### src/rtl/gate_sequencer.sv
// Parking gate sequencer: arbitrates entry/exit requests, tracks occupancy
// and closes the gate after a car passes or the open window times out.
module gate_sequencer #(
  parameter int CAPACITY   = 8,
  parameter int CNT_W      = 4,
  parameter int OPEN_TICKS = 3
) (
  input  logic             clk,
  input  logic             reset,
  input  logic             tick,
  input  logic             entry_req,
  input  logic             exit_req,
  input  logic             pass,
  output logic             gate_open,
  output logic             dir_in,
  output logic [CNT_W-1:0] count,
  output logic             full,
  output logic             empty,
  output logic             timeout,
  output logic             busy
);

  localparam int TW = (OPEN_TICKS > 1) ? $clog2(OPEN_TICKS + 1) : 1;
  localparam logic [CNT_W-1:0] CAP = CNT_W'(CAPACITY);
  localparam logic [TW-1:0] TLAST = TW'(OPEN_TICKS - 1);

  typedef enum logic [1:0] {
    IDLE      = 2'd0,
    GRANT_IN  = 2'd1,
    GRANT_OUT = 2'd2,
    CLOSE     = 2'd3
  } state_t;

  state_t        state;
  logic [TW-1:0] tcnt;
  logic          last_in;
  logic          elig_in;
  logic          elig_out;
  logic          pick_in;

  assign full     = (count == CAP);
  assign empty    = (count == '0);
  assign busy     = (state != IDLE);
  assign elig_in  = entry_req && !full;
  assign elig_out = exit_req && !empty;
  // On a tie, serve the direction not served last time.
  assign pick_in  = elig_in && (!elig_out || !last_in);

  always_ff @(posedge clk or posedge reset) begin
    if (reset) begin
      state     <= IDLE;
      gate_open <= 1'b0;
      dir_in    <= 1'b0;
      count     <= '0;
      timeout   <= 1'b0;
      tcnt      <= '0;
      last_in   <= 1'b0;
    end else begin
      timeout <= 1'b0;
      unique case (state)
        IDLE: begin
          if (elig_in || elig_out) begin
            state     <= pick_in ? GRANT_IN : GRANT_OUT;
            gate_open <= 1'b1;
            dir_in    <= pick_in;
            last_in   <= pick_in;
            tcnt      <= '0;
          end
        end
        GRANT_IN, GRANT_OUT: begin
          if (pass) begin
            if (state == GRANT_IN && count != CAP)
              count <= count + 1'b1;
            else if (state == GRANT_OUT && count != '0)
              count <= count - 1'b1;
            state     <= CLOSE;
            gate_open <= 1'b0;
          end else if (tick) begin
            if (tcnt == TLAST) begin
              timeout   <= 1'b1;
              state     <= CLOSE;
              gate_open <= 1'b0;
            end else begin
              tcnt <= tcnt + 1'b1;
            end
          end
        end
        CLOSE: begin
          state <= IDLE;
        end
        default: begin
          state     <= IDLE;
          gate_open <= 1'b0;
        end
      endcase
    end
  end

endmodule

### config.mk
export PLATFORM = ihp-sg13g2
export DESIGN_NAME = gate_sequencer
export DESIGN_NICKNAME = d
export VERILOG_FILES = /design/src/rtl/gate_sequencer.sv
export SDC_FILE = /design/constraint.sdc
export NUM_CORES = 1
export LEC_CHECK = 0
export ABC_AREA = 1
export BUFFER_PORTS_ARGS = -buffer_cell sg13g2_buf_2
export CAP_MARGIN = 20
export CORE_AREA = 17 17 80 83
export DETAILED_ROUTE_END_ITERATION = 16
export DIE_AREA = 0 0 97 100
export GPL_TIMING_DRIVEN = 0
export PLACE_DENSITY = 0.51
export SYNTH_ARGS = -nofsm -noshare
export SYNTH_HDL_FRONTEND = slang
export SYNTH_SLANG_ARGS = --single-unit
export TNS_END_PERCENT = 30
### constraint.sdc
create_clock -name clk -period 0.9 [get_ports clk]
set_input_delay 0.045 -clock clk [delete_from_list [all_inputs] [get_ports clk]]
set_output_delay 0.045 -clock clk [all_outputs]
set_load 0.02 [all_outputs]
=== After elaboration in Yosys (flattened, before gate mapping) ===
Index checks and enable logic that the tools add are counted.

* $add $sub $neg: 3
* Equality and inequality tests: 12
* Multiplexer cells: 22
* Reductions and logical operators: 23

{| class="wikitable"
|+ Operators by type and width
! operator !! number
|-
| 2-bit 2-to-1 mux || 9
|-
| 1-bit 2-to-1 mux || 8
|-
| 4-bit 2-to-1 mux || 2
|-
| 2-bit != test (second input constant) || 4
|-
| 2-bit == test (second input constant) || 3
|-
| 3-bit != test (second input constant) || 2
|-
| 2-bit one-hot mux with 3 select lines || 1
|-
| 3-bit AND reduction || 2
|-
| 2-bit nonzero test || 3
|-
| 1-bit logical AND || 5
|-
| 5-bit AND reduction || 1
|-
| 4-bit by 1-bit adder with 4-bit output (second input constant) || 1
|-
| 4-bit == test (second input constant) || 1
|-
| 1-bit logical NOT || 4
|-
| 4-bit logical NOT || 1
|-
| 4-bit != test (second input constant) || 1
|-
| 2-bit one-hot mux with 2 select lines || 1
|-
| 4-bit AND reduction || 1
|-
| 4-bit nonzero test || 1
|-
| 4-bit by 1-bit subtractor with 4-bit output (second input constant) || 1
|-
| 2-bit by 1-bit adder with 2-bit output (second input constant) || 1
|-
| 2-bit by 1-bit == test with 1-bit output (second input constant) || 1
|-
| 2-bit logical NOT || 1
|-
| 1-bit logical OR || 2
|-
| 3 further kinds || 3
|}

* Flip-flop bits (word level): 11
* Input bits: 6
* Word-level logic and storage cells: 66

=== Depth between registers and ports, before layout ===
* Depth in word-level cells: 9
* Depth in mapped cells: 10
* Gate-level depth less buffers: 10

=== Worst setup path before layout ===
Ideal clock, no wire load.

* Kind: reg-to-reg
* Start point: register count[0]
* End point: register tcnt[0]
* Library setup time: 129 ps
* Data arrival time: 898 ps
* Setup slack: -127 ps
* Stages on the path, launching flop included: 9
* Path through: dfrbpq_1 -> nor2_2 -> nand3_1 -> inv_2 -> o21ai_1 -> nand2_1 -> o21ai_1 -> nand3_1 -> o21ai_1

* Longest elaborated chain between the ends: 6
* Elaborated cells on any way between the ends: 9

{| class="wikitable"
|+ Ends and longest elaborated chain
! what !! line !! RTL
|-
| from (decl) || 16 || <nowiki>output logic [CNT_W-1:0] count,</nowiki>
|-
| from (signal assigned) || 73 || <nowiki>count <= count + 1'b1;</nowiki>
|-
| from (signal assigned) || 75 || <nowiki>count <= count - 1'b1;</nowiki>
|-
| 4-bit logical NOT || 42 || <nowiki>assign empty = (count == '0);</nowiki>
|-
| via empty || 18 || <nowiki>output logic empty,</nowiki>
|-
| 1-bit logical NOT || 45 || <nowiki>assign elig_out = exit_req && !empty;</nowiki>
|-
| 1-bit logical AND || 45 ||
|-
| 1-bit logical OR || 62 || <nowiki>if (elig_in || elig_out) begin</nowiki>
|-
| 2-bit != test (no source line) || -- ||
|-
| 5-bit AND reduction (no source line) || -- ||
|-
| to (signal assigned) || 84 || <nowiki>tcnt <= tcnt + 1'b1;</nowiki>
|-
| to (decl) || 35 || <nowiki>logic [TW-1:0] tcnt;</nowiki>
|}

The timed path passes the listed nets, and every way through them passes these cells.
A chain may end at the register's enable or synchronous reset.

=== Worst setup path after layout ===
* Start point: register count[1]
* End point: register state[1]

* Longest elaborated chain between the ends: 9
* Elaborated cells on any way between the ends: 15

{| class="wikitable"
|+ Ends and longest elaborated chain
! what !! line !! RTL
|-
| 4-bit logical NOT || 42 ||
|-
| 1-bit logical NOT || 45 ||
|-
| 1-bit logical AND || 45 ||
|-
| 1-bit logical NOT || 47 || <nowiki>assign pick_in = elig_in && (!elig_out || !last_in);</nowiki>
|-
| 1-bit logical OR || 47 ||
|-
| 1-bit logical AND || 47 ||
|-
| 2-bit 2-to-1 mux || 63 || <nowiki>state <= pick_in ? GRANT_IN : GRANT_OUT;</nowiki>
|-
| 2-bit 2-to-1 mux || 62 ||
|-
| 2-bit one-hot mux with 3 select lines || 60 || <nowiki>unique case (state)</nowiki>
|-
| to (signal assigned) || 63 ||
|-
| to (decl) || 34 || <nowiki>state_t state;</nowiki>
|}

Parallel ways exist; a longest one is shown, timed or not. The select of a mux whose other input is x is not followed.

==> results.sh <==
export IMPL_critPathKind="reg -> reg"
export IMPL_power_leakage_nw=144
export IMPL_num_rows=16
export IMPL_grtUsageTotal=0.0376
export IMPL_cts_buffers=3
export IMPL_start_util=0.315
export IMPL_die_w_um=97
export IMPL_grt_max_degree=9
export IMPL_core_mm2=0.00377
export IMPL_yosysTopAreaCell="dfrbpq_1"
export IMPL_final_hold_viol_count=0
export IMPL_routed_wl_um=2560
export IMPL_hold_path_class="in -> reg"
export IMPL_synth_cell_types=17
export IMPL_syn_avg_cell_area_um2=13.5
export IMPL_io_buffers=15
export IMPL_drt_pass1_iter_count=4
export IMPL_final_nets=133
export IMPL_worst_slew_pin_slew_ps=245
export IMPL_synth_top_area_frac=0.453
export IMPL_clkTransAtPathRegs_ps=80
export IMPL_skew_ps=4.91
export IMPL_ir_drop_v=0.0124
export IMPL_die_h_um=100
export IMPL_avgRoutedWirePerCell_um=20.3
export IMPL_drtIter0Drc=36
export IMPL_cp_end_kind="register"
export IMPL_syn_inst=88
export IMPL_fmaxAchievable_mhz=928
export IMPL_setup_slack_ps=-177
export IMPL_cts_root_buf="buf_2"
export IMPL_place_area_mm2=0.00134
export IMPL_yosysWarnings=1
export IMPL_p_per_area_mw_per_mm2=1610
export IMPL_fin_setup_tns_ps=-1380
export IMPL_run_status="complete, but fails checks"
export IMPL_overflow=0
export IMPL_min_period_ps=1080
export IMPL_htreeDepth=1
export IMPL_crit_path_start_kind="register"
export IMPL_synth_area_leaders="dfrbpq_1, inv_1, o21ai_1"
export IMPL_antennaDiodeCount=0
export IMPL_violations="setup timing"
export IMPL_dpl_hpwl_um=1680
export IMPL_ctsHoldBuffers=0
export IMPL_ant_nets=0
export IMPL_critPathRequiredTime_ps=960
export IMPL_drc=0
export IMPL_path_max_fanout=2
export IMPL_gp_congestion=0.489
export IMPL_synth_seq_area_share=0.453
export IMPL_fin_crit_sh=1.20
export IMPL_grt_first_pass_wirelength_um=3970
export IMPL_setup_viol=11
export IMPL_slew_violations=0
export IMPL_clkSinkCount=11
export IMPL_cts_tree="built"
export IMPL_nWellTaps=0
export IMPL_synthToLayoutAreaGrowth_pct=29.4
export IMPL_drv_fanout=0
export IMPL_vias=659
export IMPL_arrival_ps=1140
export IMPL_final_area_mm2=0.00154
export IMPL_rsz0062_at_grt="yes"
export IMPL_dieArea_mm2=0.00970
export IMPL_maxSlewHeadroom=0.902
export IMPL_cts_max_path_buffers=2
export IMPL_clock_latency_ps=170
export IMPL_grt_pass1_vias=682
export IMPL_io_pin_count=16
export IMPL_antenna_found_initial=0
export IMPL_synth_area_mm2=0.00119
export IMPL_layout_drive_gt1_share=0.381
export IMPL_via_per_inst=5.23
export IMPL_synth_nets=94
export IMPL_max_cap_violations=0
export IMPL_ys_ff_latch=11
sequential cells by signal (all words and copies together), names as in the netlist:
name and flops:
count 4, gate_open 1, timeout 1, last_in 1
tcnt 2, state 2
through the flow:
| step | power [mW] | worst slack [ps] | utilization | hold slack, ps | instances |
|---|---|---|---|---|---|
| final | 2.48 | -177 | 0.408 | 16.7 | 126 |
| after CTS | 2.40 | -126 | 0.396 | 14.9 | 122 |
| after global routing | 2.68 | -305 | 0.408 | 9.44 | 126 |
| after detailed placement | 2.10 | -150 | 0.355 | 198 | 104 |
| after global placement | 2.08 | -130 | 0.353 | 198 | 103 |
| after floorplan | 1.83 | -58.0 | - | 104 | 88 |
placed cells by master (no fill, tap or decap):
cell type	Yosys	final
nand2_1	10	8
a21o_1	1	1
nand3_1	7	7
a21oi_2	2	3
nand2b_1	3	3
nor3_1	2	1
nand4_1	1	1
buf_1	0	17
dfrbpq_2	0	6
a21oi_1	4	3
inv_1	15	15
nand2_2	3	5
dfrbpq_1	11	5
xnor2_1	1	1
buf_2	0	20
nor2_2	5	7
nor3_2	0	1
inv_2	5	6
xor2_1	2	2
o21ai_1	9	9
nor2_1	7	5
cell type report:
cell class                 count  area [µm²]
clock inverter                 1        5.44
multi-input combinational     57         561
fill                         255        2230
inverter                      20         120
clock buffer                   3        27.2
timing repair buffer          34         278
sequential                    11         550
critical path, cell delays in order, from the launching register on:
cell and delay (ps):
dfrbpq_2 210, nor2_2 80, nand3_1 150, nand2_2 70, o21ai_1 90, o21ai_1 170
a21oi_2 70, nand2b_1 50, o21ai_1 60
metal layers:
metal   wire length, µm  vias to the layer above  global-route usage
Metal3             1050                        6              0.0547
Metal4               57                        0                   0
Metal1                -                      359                   -
Metal2             1450                      294               0.103
Metal5                0                        -                   0
final timing paths:
check                                            from               endpoint  slack (ps)  cells after the start
worst min register to register  gate_open$_DFFE_PP0P_  gate_open$_DFFE_PP0P_         310                      2
min in group asynchronous                       reset      timeout$_DFF_PP0_         150                      2
worst min-delay path                             pass      timeout$_DFF_PP0_          20                      2
worst max register to register   count[1]$_DFFE_PP0P_   state[1]$_DFFE_PP0P_        -180                      8
max in group asynchronous                       reset    last_in$_DFFE_PP0P_         430                      3
worst max-delay path             count[1]$_DFFE_PP0P_   state[1]$_DFFE_PP0P_        -180                      8
synth_stat cells:
cell type / instances
nor3_1: 2
nand4_1: 1
nand3_1: 7
a21o_1: 1
xor2_1: 2
a21oi_1: 4
o21ai_1: 9
nand2_2: 3
inv_1: 15
dfrbpq_1: 11
a21oi_2: 2
nor2_1: 7
nand2b_1: 3
inv_2: 5
xnor2_1: 1
nand2_1: 10
nor2_2: 5
logic make-up (layout without fill, tap and decap cells):
| logic type | after synthesis | count (layout) | share of synthesized area |
|---|---|---|---|
| AO/OA/AOI/OAI | 16 | 16 | 0.134 |
| XOR/XNOR | 3 | 3 | 0.0366 |
| buffers and inverters | 20 | 58 | 0.0991 |
| flip-flops | 11 | 11 | 0.453 |
| AND/OR/NAND/NOR | 38 | 38 | 0.277 |
repair_timing:
item,CTS,global route
setup buffers,14,4
gates resized for setup,5,6
setup endpoints to repair,10,12
pin swaps,9,10
cloned,0,0
power by group:
group / switching, mW / internal [mW]
Clock: 0.116 / 0.0704
Sequential: 0.111 / 0.991
Combinational: 0.703 / 0.488
Power figures use the tool's default switching activity.
